This design was run with modified .lib files in place of the original ASAP7 PDK's. Gate delays, capacitances and power were changed (see the excerpt below), so these are not the results of the original ASAP7. The PDK's .lef, .gds and wire RC files are unchanged.

## src/rtl/ab_compare_monitor.sv

```systemverilog
`default_nettype none
// ============================================================================
// ab_compare_monitor : classifies a/b sample pairs and keeps saturating counts
// over a fixed-length run.
// Optional sequence checker enabled by macro ABCMP_SEQ_CHECK_EN.
// Rev 1.0
// ============================================================================
module ab_compare_monitor #(
  parameter int DATA_W      = 4,
  parameter int CNT_W       = 16,
  parameter int MAX_SAMPLES = 64
) (
  input  logic              clk,
  input  logic              rst,
  input  logic              start,
  input  logic              in_valid,
  output logic              in_ready,
  input  logic [DATA_W-1:0] in_a,
  input  logic [DATA_W-1:0] in_b,
  output logic              busy,
  output logic              done,
  output logic [CNT_W-1:0]  pass_cnt,
  output logic [CNT_W-1:0]  fail_cnt,
  output logic [CNT_W-1:0]  eq_cnt,
  output logic [DATA_W-1:0] last_eq_val,
  output logic              seq_err
);

  typedef enum logic [1:0] {
    S_IDLE = 2'd0,
    S_RUN  = 2'd1,
    S_DONE = 2'd2
  } state_t;

  localparam logic [CNT_W-1:0] c_cnt_max     = {CNT_W{1'b1}};
  localparam logic [CNT_W-1:0] c_max_samples = CNT_W'(MAX_SAMPLES);

  state_t             r_state;
  logic               r_in_ready;
  logic               r_busy;
  logic               r_done;
  logic [CNT_W-1:0]   r_pass;
  logic [CNT_W-1:0]   r_fail;
  logic [CNT_W-1:0]   r_eq;
  logic [CNT_W-1:0]   r_sample_cnt;
  logic [DATA_W-1:0]  r_last_eq;

  logic w_accept;
  logic w_start;
  logic w_last;

  assign w_accept = in_valid & r_in_ready;
  assign w_start  = start & (r_state != S_RUN);
  assign w_last   = w_accept && ((r_sample_cnt + CNT_W'(1)) == c_max_samples);

  function automatic logic [CNT_W-1:0] sat_inc(input logic [CNT_W-1:0] v);
    return (v == c_cnt_max) ? v : v + CNT_W'(1);
  endfunction

  always_ff @(posedge clk) begin
    if (rst) begin
      r_state      <= S_IDLE;
      r_in_ready   <= 1'b0;
      r_busy       <= 1'b0;
      r_done       <= 1'b0;
      r_pass       <= '0;
      r_fail       <= '0;
      r_eq         <= '0;
      r_sample_cnt <= '0;
      r_last_eq    <= '0;
    end else begin
      case (r_state)
        S_IDLE, S_DONE: begin
          if (w_start) begin
            r_state      <= S_RUN;
            r_in_ready   <= 1'b1;
            r_busy       <= 1'b1;
            r_done       <= 1'b0;
            r_pass       <= '0;
            r_fail       <= '0;
            r_eq         <= '0;
            r_sample_cnt <= '0;
          end
        end
        S_RUN: begin
          if (w_accept) begin
            r_sample_cnt <= r_sample_cnt + CNT_W'(1);
            if (in_a > in_b) r_pass <= sat_inc(r_pass);
            else             r_fail <= sat_inc(r_fail);
            if (in_a == in_b) begin
              r_eq      <= sat_inc(r_eq);
              r_last_eq <= in_a;
            end
            if (w_last) begin
              r_state    <= S_DONE;
              r_in_ready <= 1'b0;
              r_busy     <= 1'b0;
              r_done     <= 1'b1;
            end
          end
        end
        default: begin
          r_state    <= S_IDLE;
          r_in_ready <= 1'b0;
          r_busy     <= 1'b0;
          r_done     <= 1'b0;
        end
      endcase
    end
  end

`ifdef ABCMP_SEQ_CHECK_EN
  // First accept of a run only seeds the reference; later accepts must step by +1.
  logic              r_have_ref;
  logic [DATA_W-1:0] r_prev_a;
  logic [DATA_W-1:0] r_prev_b;
  logic              r_seq_err;

  always_ff @(posedge clk) begin
    if (rst) begin
      r_have_ref <= 1'b0;
      r_prev_a   <= '0;
      r_prev_b   <= '0;
      r_seq_err  <= 1'b0;
    end else if (w_start) begin
      r_have_ref <= 1'b0;
      r_seq_err  <= 1'b0;
    end else if (w_accept) begin
      r_have_ref <= 1'b1;
      r_prev_a   <= in_a;
      r_prev_b   <= in_b;
      if (r_have_ref &&
          ((in_a != r_prev_a + DATA_W'(1)) || (in_b != r_prev_b + DATA_W'(1))))
        r_seq_err <= 1'b1;
    end
  end

  assign seq_err = r_seq_err;
`else
  assign seq_err = 1'b0;
`endif

  assign in_ready    = r_in_ready;
  assign busy        = r_busy;
  assign done        = r_done;
  assign pass_cnt    = r_pass;
  assign fail_cnt    = r_fail;
  assign eq_cnt      = r_eq;
  assign last_eq_val = r_last_eq;

endmodule
`default_nettype wire

```

## config.mk

```make
export PLATFORM = asap7
export DESIGN_NAME = ab_compare_monitor
export DESIGN_NICKNAME = d
export VERILOG_FILES = /design/src/rtl/ab_compare_monitor.sv
export SDC_FILE = /design/constraint.sdc
export NUM_CORES = 1
export LEC_CHECK = 0
export BUFFER_PORTS_ARGS = -buffer_cell BUFx2_ASAP7_75t_R
export CORE_MARGIN = 1
export CORE_UTILIZATION = 55
export CORNER = TC
export CTS_CLUSTER_SIZE = 12
export DETAILED_ROUTE_END_ITERATION = 12
export HOLD_SLACK_MARGIN = 12.0
export PLACE_DENSITY = 0.79
export SLEW_MARGIN = 20
export SYNTH_ARGS = -nofsm -noshare
export SYNTH_HDL_FRONTEND = slang
export SYNTH_SLANG_ARGS = --single-unit
export TC_NLDM_LIB_FILES = /design/modified/asap7sc7p5t_AO_RVT_TT_nldm_211120.lib /design/modified/asap7sc7p5t_INVBUF_RVT_TT_nldm_220122.lib /design/modified/asap7sc7p5t_OA_RVT_TT_nldm_211120.lib /design/modified/asap7sc7p5t_SIMPLE_RVT_TT_nldm_211120.lib /design/modified/asap7sc7p5t_SEQ_RVT_TT_nldm_220123.lib
export TNS_END_PERCENT = 20
```

## constraint.sdc

```tcl
# times in ps, capacitances in fF
create_clock -name clk -period 1120 [get_ports clk]
set_input_delay 0 -clock clk [delete_from_list [all_inputs] [get_ports clk]]
set_output_delay 0 -clock clk [all_outputs]
set_load 2 [all_outputs]
```

## asap7_excerpts/config.mk

```make
# From asap7/config.mk (excerpt)
# A value set with ?= is a default, which the design's own settings replace.
export DONT_USE_CELLS          = *x1p*_ASAP7* *xp*_ASAP7*
export DONT_USE_CELLS          += SDF* ICG*
export MIN_ROUTING_LAYER       ?= M2
export MIN_CLK_ROUTING_LAYER   ?= M4
export MAX_ROUTING_LAYER       ?= M7
```

## asap7_excerpts/tech.lef

```lef
# From asap7/lef/asap7_tech_1x_201209.lef (excerpt)
LAYER M1
  TYPE ROUTING ;
  DIRECTION VERTICAL ;
  PITCH 0.036 ;
  WIDTH 0.018 ;
END M1
LAYER M2
  TYPE ROUTING ;
  DIRECTION HORIZONTAL ;
  WIDTH 0.018 ;
  PITCH 0.045 0.036 ;
END M2
LAYER M3
  TYPE ROUTING ;
  DIRECTION VERTICAL ;
  PITCH 0.036 ;
  WIDTH 0.018 ;
END M3
LAYER M4
  TYPE ROUTING ;
  DIRECTION HORIZONTAL ;
  PITCH 0.048 ;
  WIDTH 0.024 ;
END M4
LAYER M5
  TYPE ROUTING ;
  DIRECTION VERTICAL ;
  PITCH 0.048 ;
  WIDTH 0.024 ;
END M5
LAYER M6
  TYPE ROUTING ;
  DIRECTION HORIZONTAL ;
  PITCH 0.064 ;
  WIDTH 0.032 ;
END M6
LAYER M7
  TYPE ROUTING ;
  DIRECTION VERTICAL ;
  PITCH 0.064 ;
  WIDTH 0.032 ;
  TYPE ROUTING ;
  DIRECTION VERTICAL ;
END M7
# From asap7/lef/asap7sc7p5t_28_R_1x_220121a.lef (excerpt)
SITE asap7sc7p5t
  CLASS CORE ;
  SIZE 0.054 BY 0.270 ;
END asap7sc7p5t
```

## asap7_excerpts/setRC.tcl

```tcl
# From asap7/setRC.tcl (excerpt)
# Resistance in kohm and capacitance in fF, per um of wire. Final timing uses extracted values instead.
set_layer_rc -layer M2 -resistance 4.62311E-02 -capacitance 1.84542E-01
set_layer_rc -layer M3 -resistance 3.63251E-02 -capacitance 1.53955E-01
set_layer_rc -layer M4 -resistance 2.03083E-02 -capacitance 1.89434E-01
set_layer_rc -layer M5 -resistance 1.93005E-02 -capacitance 1.71593E-01
set_layer_rc -layer M6 -resistance 1.18619E-02 -capacitance 1.76146E-01
set_layer_rc -layer M7 -resistance 1.25311E-02 -capacitance 1.47030E-01
set_wire_rc -signal -resistance 3.23151E-02 -capacitance 1.73323E-01
set_wire_rc -clock -resistance 5.13971E-02 -capacitance 1.44549E-01
```

## asap7_excerpts/modified/cells.lib

```liberty
/* modified .lib (not the original values) */
/* An excerpt, not the whole library; the values are the modified ones that the flow read. Cells:
   for some kinds of gate, the type with the most instances after synthesis. It also covers part of
   the worst setup path after layout. Some of that path's arcs have their delay table, with only the
   index points near the path's slews and loads. Of an arc's conditions, only those that set its
   delay on the path are kept. The other tables are samples, cut to their first index points. All
   files have the units and conditions of the first. Other cells, attributes and tables are omitted.
   */
/* /design/modified/asap7sc7p5t_AO_RVT_TT_nldm_211120.lib (modified) */
library (asap7sc7p5t_AO_RVT_TT_nldm_211120) {
  delay_model : table_lookup;
  capacitive_load_unit (1,ff);
  leakage_power_unit : "1pW";
  time_unit : "1ps";
  voltage_unit : "1V";
  nom_voltage : 0.7;
  lu_table_template (delay_template_7x7_x1) {
    variable_1 : input_net_transition;
    variable_2 : total_output_net_capacitance;
  }
  cell (AO21x1_ASAP7_75t_R) {
    area : 0.08748;
    leakage_power () {
      value : 74.0131;
    }
    pin (Y) {
      direction : output;
      function : "(A1 * A2) + (B)";
      max_capacitance : 46.08;
    }
    pin (A1) {
      direction : input;
      capacitance : 0.722832;
    }
    pin (A2) {
      direction : input;
      capacitance : 0.741026;
    }
    pin (B) {
      direction : input;
      capacitance : 0.741958;
    }
  }
  cell (AO31x2_ASAP7_75t_R) {
    area : 0.23328;
    pin (Y) {
      direction : output;
      function : "(A1 * A2 * A3) + (B)";
      max_capacitance : 92.16;
      timing () {
        related_pin : "B";
        timing_sense : positive_unate;
        timing_type : combinational;
        when : "(A1 * A2 * !A3)";
        cell_fall (delay_template_7x7_x1) {
          index_1 ("10, 20, 40");
          index_2 ("5.76, 11.52");
          values ( \
            "42.3409, 56.2283", \
            "46.9679, 60.8715", \
            "55.0414, 69.0474" \
          );
        }
      }
    }
    pin (A1) {
      direction : input;
      capacitance : 1.43983;
    }
    pin (A2) {
      direction : input;
      capacitance : 1.34022;
    }
    pin (A3) {
      direction : input;
      capacitance : 1.32685;
    }
    pin (B) {
      direction : input;
      capacitance : 1.18531;
    }
  }
}
/* /design/modified/asap7sc7p5t_INVBUF_RVT_TT_nldm_220122.lib (modified) */
library (asap7sc7p5t_INVBUF_RVT_TT_nldm_211120) {
  lu_table_template (delay_template_7x7_x1) {
    variable_1 : input_net_transition;
    variable_2 : total_output_net_capacitance;
  }
  power_lut_template (power_template_7x7_x1) {
    variable_1 : input_transition_time;
    variable_2 : total_output_net_capacitance;
  }
  cell (BUFx2_ASAP7_75t_R) {
    area : 0.0729;
    leakage_power () {
      value : 144.612;
    }
    pin (Y) {
      direction : output;
      function : "A";
      max_capacitance : 92.16;
      timing () {
        related_pin : "A";
        timing_sense : positive_unate;
        timing_type : combinational;
        cell_rise (delay_template_7x7_x1) {
          index_1 ("5, 10");
          index_2 ("1.44, 2.88, 5.76");
          values ( \
            "17.1391, 20.4947, 26.5415", \
            "18.9382, 22.2233, 28.3809" \
          );
        }
      }
    }
    pin (A) {
      direction : input;
      capacitance : 0.625106;
    }
  }
  cell (INVx1_ASAP7_75t_R) {
    area : 0.04374;
    leakage_power () {
      value : 44.5082;
    }
    pin (Y) {
      direction : output;
      function : "!A";
      max_capacitance : 46.08;
      timing () {
        related_pin : "A";
        timing_sense : negative_unate;
        timing_type : combinational;
        cell_rise (delay_template_7x7_x1) {
          index_1 ("5, 10");
          index_2 ("0.72, 1.44, 2.88");
          values ( \
            "7.39065, 10.5301, 16.6658", \
            "9.30832, 12.429, 18.5248" \
          );
        }
      }
      internal_power () {
        related_pin : "A";
        rise_power (power_template_7x7_x1) {
          index_1 ("5, 10");
          index_2 ("0.72, 1.44");
          values ( \
            "0.226131, 0.232048", \
            "0.216201, 0.221783" \
          );
        }
      }
    }
    pin (A) {
      direction : input;
      capacitance : 0.694319;
    }
  }
}
/* /design/modified/asap7sc7p5t_OA_RVT_TT_nldm_211120.lib (modified) */
library (asap7sc7p5t_OA_RVT_TT_nldm_211120) {
  lu_table_template (delay_template_7x7_x1) {
    variable_1 : input_net_transition;
    variable_2 : total_output_net_capacitance;
  }
  cell (OA21x2_ASAP7_75t_R) {
    area : 0.10206;
    leakage_power () {
      value : 179.6;
    }
    pin (Y) {
      direction : output;
      function : "(A1 * B) + (A2 * B)";
      max_capacitance : 92.16;
    }
    pin (A1) {
      direction : input;
      capacitance : 0.532497;
    }
    pin (A2) {
      direction : input;
      capacitance : 0.561495;
    }
    pin (B) {
      direction : input;
      capacitance : 0.549748;
    }
  }
  cell (OA31x2_ASAP7_75t_R) {
    area : 0.2187;
    pin (Y) {
      direction : output;
      function : "(A1 * B1) + (A2 * B1) + (A3 * B1)";
      max_capacitance : 92.16;
      timing () {
        related_pin : "B1";
        timing_sense : positive_unate;
        timing_type : combinational;
        when : "(A1 * !A2 * !A3)";
        cell_fall (delay_template_7x7_x1) {
          index_1 ("40, 80");
          index_2 ("2.88, 5.76, 11.52");
          values ( \
            "60.8329, 69.826, 84.6826", \
            "78.2762, 87.6194, 102.969" \
          );
        }
      }
    }
    pin (A1) {
      direction : input;
      capacitance : 0.846486;
    }
    pin (A2) {
      direction : input;
      capacitance : 0.850864;
    }
    pin (A3) {
      direction : input;
      capacitance : 1.02109;
    }
    pin (B1) {
      direction : input;
      capacitance : 0.481728;
    }
  }
}
/* /design/modified/asap7sc7p5t_SIMPLE_RVT_TT_nldm_211120.lib (modified) */
library (asap7sc7p5t_SIMPLE_RVT_TT_nldm_211120) {
  lu_table_template (delay_template_7x7_x1) {
    variable_1 : input_net_transition;
    variable_2 : total_output_net_capacitance;
  }
  power_lut_template (power_template_7x7_x1) {
    variable_1 : input_transition_time;
    variable_2 : total_output_net_capacitance;
  }
  cell (AND2x2_ASAP7_75t_R) {
    area : 0.08748;
    pin (Y) {
      direction : output;
      function : "(A * B)";
      max_capacitance : 92.16;
      timing () {
        related_pin : "A";
        timing_sense : positive_unate;
        timing_type : combinational;
        cell_fall (delay_template_7x7_x1) {
          index_1 ("20, 40, 80");
          index_2 ("5.76, 11.52");
          values ( \
            "33.4704, 43.1185", \
            "40.1847, 49.8522", \
            "50.5277, 60.3211" \
          );
        }
      }
    }
    pin (A) {
      direction : input;
      capacitance : 0.579991;
    }
    pin (B) {
      direction : input;
      capacitance : 0.631586;
    }
  }
  cell (AND3x1_ASAP7_75t_R) {
    area : 0.08748;
    leakage_power () {
      value : 92.6992;
    }
    pin (Y) {
      direction : output;
      function : "(A * B * C)";
      max_capacitance : 46.08;
    }
    pin (A) {
      direction : input;
      capacitance : 0.707706;
    }
    pin (B) {
      direction : input;
      capacitance : 0.663618;
    }
    pin (C) {
      direction : input;
      capacitance : 0.662748;
    }
  }
  cell (NAND2x1_ASAP7_75t_R) {
    area : 0.08748;
    leakage_power () {
      value : 109.483;
    }
    pin (Y) {
      direction : output;
      function : "(!A) + (!B)";
      max_capacitance : 46.08;
    }
    pin (A) {
      direction : input;
      capacitance : 1.0694;
    }
    pin (B) {
      direction : input;
      capacitance : 1.06956;
    }
  }
  cell (NAND3x1_ASAP7_75t_R) {
    area : 0.16038;
    pin (Y) {
      direction : output;
      function : "(!A) + (!B) + (!C)";
      max_capacitance : 46.08;
      timing () {
        related_pin : "C";
        timing_sense : negative_unate;
        timing_type : combinational;
        cell_rise (delay_template_7x7_x1) {
          index_1 ("20, 40");
          index_2 ("11.52, 23.04");
          values ( \
            "87.8095, 151.179", \
            "98.2904, 161.386" \
          );
        }
      }
    }
    pin (A) {
      direction : input;
      capacitance : 1.39707;
    }
    pin (B) {
      direction : input;
      capacitance : 1.36116;
    }
    pin (C) {
      direction : input;
      capacitance : 1.30464;
    }
  }
  cell (NOR2x1_ASAP7_75t_R) {
    area : 0.08748;
    leakage_power () {
      value : 63.1884;
    }
    pin (Y) {
      direction : output;
      function : "(!A * !B)";
      max_capacitance : 46.08;
      timing () {
        related_pin : "A";
        timing_sense : negative_unate;
        timing_type : combinational;
        cell_rise (delay_template_7x7_x1) {
          index_1 ("5, 10, 20");
          index_2 ("0.72, 1.44");
          values ( \
            "17.5677, 22.8784", \
            "20.4138, 25.7664", \
            "24.9326, 30.8887" \
          );
        }
      }
    }
    pin (A) {
      direction : input;
      capacitance : 1.07146;
    }
    pin (B) {
      direction : input;
      capacitance : 1.08838;
    }
  }
  cell (OR3x1_ASAP7_75t_R) {
    area : 0.08748;
    leakage_power () {
      value : 81.0049;
    }
    pin (Y) {
      direction : output;
      function : "(A) + (B) + (C)";
      max_capacitance : 46.08;
      timing () {
        related_pin : "A";
        timing_sense : positive_unate;
        timing_type : combinational;
        cell_rise (delay_template_7x7_x1) {
          index_1 ("5, 10, 20");
          index_2 ("0.72, 1.44, 2.88");
          values ( \
            "13.1717, 16.2013, 21.9589", \
            "14.8306, 17.8546, 23.6212", \
            "17.6768, 20.7081, 26.4811" \
          );
        }
      }
      internal_power () {
        related_pin : "C";
        rise_power (power_template_7x7_x1) {
          index_1 ("5, 10");
          index_2 ("0.72, 1.44, 2.88");
          values ( \
            "0.170979, 0.178133, 0.184305", \
            "0.164675, 0.171696, 0.178988" \
          );
        }
      }
    }
    pin (A) {
      direction : input;
      capacitance : 0.774877;
    }
    pin (B) {
      direction : input;
      capacitance : 0.724511;
    }
    pin (C) {
      direction : input;
      capacitance : 0.724886;
    }
  }
  cell (TIELOx1_ASAP7_75t_R) {
    area : 0.04374;
    leakage_power () {
      value : 1.34103;
    }
    pin (L) {
      direction : output;
      function : "0";
    }
  }
  cell (XNOR2x2_ASAP7_75t_R) {
    area : 0.16038;
    leakage_power () {
      value : 203.422;
    }
    pin (Y) {
      direction : output;
      function : "(A * B) + (!A * !B)";
      max_capacitance : 92.16;
      timing () {
        related_pin : "A";
        timing_sense : positive_unate;
        timing_type : combinational;
        when : "B";
        cell_rise (delay_template_7x7_x1) {
          index_1 ("5, 10, 20");
          index_2 ("1.44, 2.88, 5.76");
          values ( \
            "37.5381, 43.8732, 54.7525", \
            "39.5173, 45.8516, 56.7331", \
            "43.371, 49.6843, 60.5254" \
          );
        }
      }
    }
    pin (A) {
      direction : input;
      capacitance : 1.04074;
    }
    pin (B) {
      direction : input;
      capacitance : 1.00617;
    }
  }
}
/* /design/modified/asap7sc7p5t_SEQ_RVT_TT_nldm_220123.lib (modified) */
library (asap7sc7p5t_SEQ_RVT_TT_nldm_220123) {
  lu_table_template (delay_template_7x7) {
    variable_1 : input_net_transition;
    variable_2 : total_output_net_capacitance;
  }
  power_lut_template (passive_power_template_7x1) {
    variable_1 : input_transition_time;
  }
  cell (DFFHQNx1_ASAP7_75t_R) {
    area : 0.2916;
    leakage_power () {
      value : 206.763;
    }
    pin (QN) {
      direction : output;
      function : "IQN";
      max_capacitance : 46.08;
      timing () {
        related_pin : "CLK";
        timing_sense : non_unate;
        timing_type : rising_edge;
        cell_fall (delay_template_7x7) {
          index_1 ("20, 40, 80, 160");
          index_2 ("2.88, 5.76, 11.52, 23.04");
          values ( \
            "83.1406, 99.2993, 126.123, 175.735", \
            "90.4567, 106.618, 133.462, 183.061", \
            "100.52, 116.692, 143.524, 193.123", \
            "114.08, 130.252, 157.105, 206.722" \
          );
        }
      }
    }
    pin (CLK) {
      direction : input;
      capacitance : 0.655136;
      internal_power () {
        when : "(!D * !QN)";
        fall_power (passive_power_template_7x1) {
          index_1 ("5, 10");
          values ( \
            "0.786157, 0.781455" \
          );
        }
      }
    }
    pin (D) {
      direction : input;
      capacitance : 0.771174;
    }
    ff (IQN,IQNN) {
      clocked_on : "CLK";
      next_state : "!D";
    }
  }
}
```

# results with the modified .lib
==> Cells and area after synthesis, for the excerpt's cell types <==
{ "synth_cell_usage": {"columns": ["cell_type", "n", "total_area_um2"], "rows": [
  ["INVx1", 71, 3.106],
  ["DFFHQNx1", 70, 20.412],
  ["OR3x1", 43, 3.762],
  ["AO21x1", 33, 2.887],
  ["NOR2x1", 33, 2.887],
  ["BUFx2", 29, 2.114],
  ["AND3x1", 25, 2.187],
  ["NAND2x1", 24, 2.100],
  ["OA21x2", 23, 2.347],
  ["AND2x2", 20, 1.750],
  ["XNOR2x2", 6, 0.962],
  ["OA31x2", 3, 0.656],
  ["AO31x2", 2, 0.467],
  ["NAND3x1", 2, 0.321],
  ["TIELOx1", 1, 0.044],
  ["types not in the excerpt (22)", 118, 13.793],
  ["total", 503, 59.793]
]} }

==> Cell delays on the worst setup path of the routed design <==
Extracted parasitics: loads include the wires, and delays are computed at the effective capacitance, not at the whole load.
{ "layout_launch": {"kind": "reg-to-reg", "launch_clk_at_ps": 73.0} }
{ "layout_arcs": {"columns": ["cell_type", "pins", "edge_in_out", "wire_delay_in_ps", "input_transition_ps", "fanout", "load_cap_fF", "cell_delay_ps", "t_out_ps"], "rows": [
  ["DFFHQNx1", "CLK to QN", "rise to fall", 0.0, 50.7, 7, 6.40, 112.1, 185.1],
  ["AND2x2", "A to Y", "fall to fall", 0.5, 76.5, 6, 7.19, 51.6, 237.2],
  ["AO31x2", "B to Y", "fall to fall", 0.9, 31.6, 12, 10.80, 63.3, 301.4],
  ["OA31x2", "B1 to Y", "fall to fall", 0.3, 62.1, 3, 2.95, 70.6, 372.3],
  ["NAND3x1", "C to Y", "fall to rise", 0.2, 28.0, 14, 13.67, 103.2, 475.7],
  ["AO32x1", "B1 to Y", "rise to rise", 0.8, 191.1, 1, 0.71, 76.7, 553.3],
  ["AO32x1", "B1 to Y", "rise to rise", 0.1, 27.0, 1, 0.88, 43.3, 596.7]
]} }
{ "layout_path_end": {"t_arrival_ps": 596.7, "t_required_ps": 1173.3, "setup_slack_ps": 576.5} }

# results with the modified .lib
==> flow_metrics.py <==
metrics = {
    "synthesis": {
        "syn_inst": 503,
        "synthXorXnorAreaFrac": 0.0188,
        "synthSimpleGateAreaFrac": 0.285,
        "ys_seq_elements": 70,
        "ys_types": 37,
        "synth.avg_cell_area_um2": 0.119,
        "yosys-top-cells-area": "DFFHQNx1 34%, OR3x1 6.3%, INVx1 5.2%",
        "async_reset_ff_frac": 0,
        "ys_warn_count": 1,
        "synth_common_cells": "71 x INVx1, 70 x DFFHQNx1, 43 x OR3x1, 33 x AO21x1, 33 x NOR2x1",
        "synth.yosys.seq_area_share": 0.341,
        "yosys.area.top_type": "DFFHQNx1",
        "synth_top_area_frac": 0.341,
        "synth_compound_area_frac": 0.265,
        "syn-cell-area_um2": 59.8,
        "yosysMostFrequentCell": "INVx1",
        "synth_comb_area_leader": "simple AND/OR/NAND/NOR gates",
        "syn_nets": 515,
        "yosys_most_used_dff": "DFFHQNx1",
        "synthAdderAreaFrac": 0,
    },
    "global_routing": {
        "track_usage": 0.0958,
        "grt_pass1_vias": 4396,
        "overflow": 0,
        "grt_start_max_net_pins": 28,
        "grt_pass1_wl_mm": 1.94,
    },
    "layout": {
        "area_growth_pct": 13.5,
        "post-route-util": 0.638,
        "layout.nets": 585,
        "antenna_cells": 0,
        "drive_above_1_share": 0.336,
    },
    "setup_path": {
        "endpoint_kind": "flip-flop",
        "critical-path-max-stage-delay_ps": 112,
        "crit_cells": 6,
        "ff2ff_setup_slack_ps": 577,
        "cp_slowest_cell": "DFFHQNx1",
        "start_kind": "flip-flop",
        "crit_chain": "AND2x2 -> AO31x2 -> OA31x2 -> NAND3x1 -> AO32x1 -> AO32x1",
        "rr_worst_depth": 6,
        "cp.required_ps": 1173,
        "critPathKind": "flip-flop to flip-flop",
        "r2r_end": "pass_cnt[3]",
        "arrival_ps": 597,
        "crit_path_max_fanout": 14,
        "critPathBufInv": 0,
        "critPathMostFrequentCell": "AO32x1",
        "cp_top_family": "compound AO/OA/AOI/OAI gates",
        "r2r_start": "r_state[0]",
    },
    "clock_network": {
        "clk-insertion-delay-late_ps": 74,
        "cts_setup_buffers": 0,
        "clockBufferDepth": 2,
        "post_cts_resize_count": 0,
        "cts.clk_slew.worst_paths_ps": 51,
        "ctsRootBufferMaster": "BUFx2",
        "cts_tree": "built",
        "htreeDepth": 3,
        "cts_hold_buf": 21,
        "cts_sinks": 70,
        "numCtsBuffers": 9,
    },
    "routing": {
        "wl_mm": 1.21,
        "ant_nets": 0,
        "m2Wirelength_um": 451,
        "drt-wirelength-per-cell_um": 1.86,
        "drt-initial-drc-count": 136,
        "dr_wl_m4_um": 126,
        "dr_wl_m3_um": 590,
        "first_pass_iters": 4,
        "drc": 0,
        "via_count": 4780,
        "via_per_inst": 7.31,
    },
    "sta": {
        "rsz0062_at_grt": "false",
        "post-route-period-util": 0.485,
        "worst_slew_pin_slew_ps": 191,
        "fmax_ghz": 1.84,
        "post-route-min-period_ps": 543,
        "layout_setup_ws_ps": 577,
        "hold_viol": 0,
        "slew_violations": 0,
        "skew_ps": 7.95,
        "setup_viol": 0,
        "relSlewSlack": 0.403,
        "setup-tns-final_ps": 0,
    },
    "floorplanning": {
        "fp.dieW_um": 12.4,
        "io_pins": 68,
        "initial_core_util": 0.562,
        "die_h_um": 12.4,
        "coreArea_um2": 106,
        "row_count": 38,
        "dieArea_um2": 154,
    },
    "pwr": {
        "power_leakage_nw": 55.4,
        "p_per_area_nw_per_um2": 2710,
        "switching_share": 0.290,
        "comb_power_share": 0.145,
        "clkPwrFrac": 0.300,
        "p_seq_frac": 0.556,
        "ir_worst_vdd_mv": 1.28,
        "internal-power_w": 0.000130,
        "switchingPower_w": 0.0000534,
    },
    "placement": {
        "dpl.hpwl_um": 881,
        "numPortBuffers": 66,
        "gp_congestion": 0.529,
        "pre_cts_ws_ps": 591,
    },
    "run_status": {
        "status": "complete, no violations",
    },
    "worst_hold_path": {
        "whs_path_depth": 6,
        "holdCritStartpoint": "rst",
        "hp-class": "input pin to flip-flop",
        "holdPathEnd": "fail_cnt[5]",
    },
    "job": {
        "cap_violations": 0,
    },
}
stage by stage:
step                cell area, um^2  cells  hold slack [ps]  power (W)
floorplan                      59.8    503             18.5   0.000129
CTS                            67.8    653             12.4   0.000184
global placement               64.7    616             47.8   0.000132
detailed placement             64.7    616             47.1   0.000132
global route                   67.9    654             13.1   0.000188
finish                         67.9    654             15.3   0.000184
layout make-up:
cell class / count / area, um^2
tie cells: 1 / 0.0437
clock buffers: 9 / 0.656
repair buffers: 89 / 6.50
clock inverters: 7 / 0.889
fillers: 589 / 38.5
well taps: 76 / 2.22
inverters: 72 / 3.16
flip-flops and latches: 70 / 20.4
multi-input cells: 330 / 34.0
state kept, by name, summed over array words and instances (netlist names):
signal / cells
done: 1
eq_cnt: 16
fail_cnt: 16
last_eq_val: 4
pass_cnt: 16
r_sample_cnt: 16
r_state: 1
power groups by stage:
| stage | registers [W] | clock network [W] | logic, W |
|---|---|---|---|
| 2_1_floorplan | 0.000107 | 0 | 0.0000227 |
| 3_3_place_gp | 0.000107 | 0 | 0.0000252 |
| 3_5_place_dp | 0.000107 | 0 | 0.0000254 |
| 4_1_cts | 0.000102 | 0.0000555 | 0.0000265 |
| 5_1_grt | 0.000102 | 0.0000579 | 0.0000275 |
| 6_report | 0.000102 | 0.0000551 | 0.0000266 |
cells by family after synthesis:
kind of cell              Yosys count
and+or+nand+nor                   186
other                               1
DFF                                70
AOI/OAI and AO/OA                 137
xor gates and xnor gates            7
buffers and inverters             102
placed cells by master, fill, tap and decap left out, types with 2 or more instances in the layout:
| master | instances |
|---|---|
| INVx4 | 2 |
| OA21x2 | 23 |
| AO21x1 | 33 |
| AO32x1 | 11 |
| OR5x1 | 6 |
| XNOR2x2 | 6 |
| OA31x2 | 3 |
| AOI22x1 | 5 |
| AND2x2 | 20 |
| NAND2x1 | 24 |
| OR2x2 | 14 |
| AND4x1 | 2 |
| OA211x2 | 15 |
| AO31x2 | 2 |
| AND5x1 | 5 |
| NAND3x1 | 2 |
| INVx1 | 71 |
| AOI21x1 | 21 |
| INVx5 | 2 |
| NOR2x1 | 33 |
| AND3x1 | 25 |
| AO221x1 | 3 |
| DFFHQNx1 | 70 |
| OR3x1 | 43 |
| BUFx2 | 97 |
| OAI22x1 | 5 |
| OAI21x1 | 11 |
| OR4x1 | 10 |
layer usage:
| layer | vias up | GRT usage | part of all wire |
|---|---|---|---|
| M7 | - | 0 | 0 |
| M6 | 0 | 0 | 0 |
| M5 | 0 | 0.0359 | 0.038 |
| M4 | 53 | 0.0274 | 0.10 |
| M3 | 306 | 0.192 | 0.49 |
| M2 | 2540 | 0.213 | 0.37 |
| M1 | 1881 | - | - |
worst max-delay path by stage:
stage,slack [ps],to,from
final,577,pass_cnt[3],r_state[0]
after CTS,579,pass_cnt[3],r_state[0]
after floorplan,662,eq_cnt[0],eq_cnt[0]
after global routing,564,pass_cnt[3],r_state[0]
after global placement,599,pass_cnt[3],r_state[0]
after detailed placement,591,pass_cnt[3],r_state[0]
worst min-delay path: cells and delay by family:
family / cells / cell delay, ps
AO/OA/AOI/OAI: 1 / 27
buffers and inverters: 4 / 67
AND/OR/NAND/NOR: 1 / 21
Note: power is estimated with default switching activity, not from simulation.
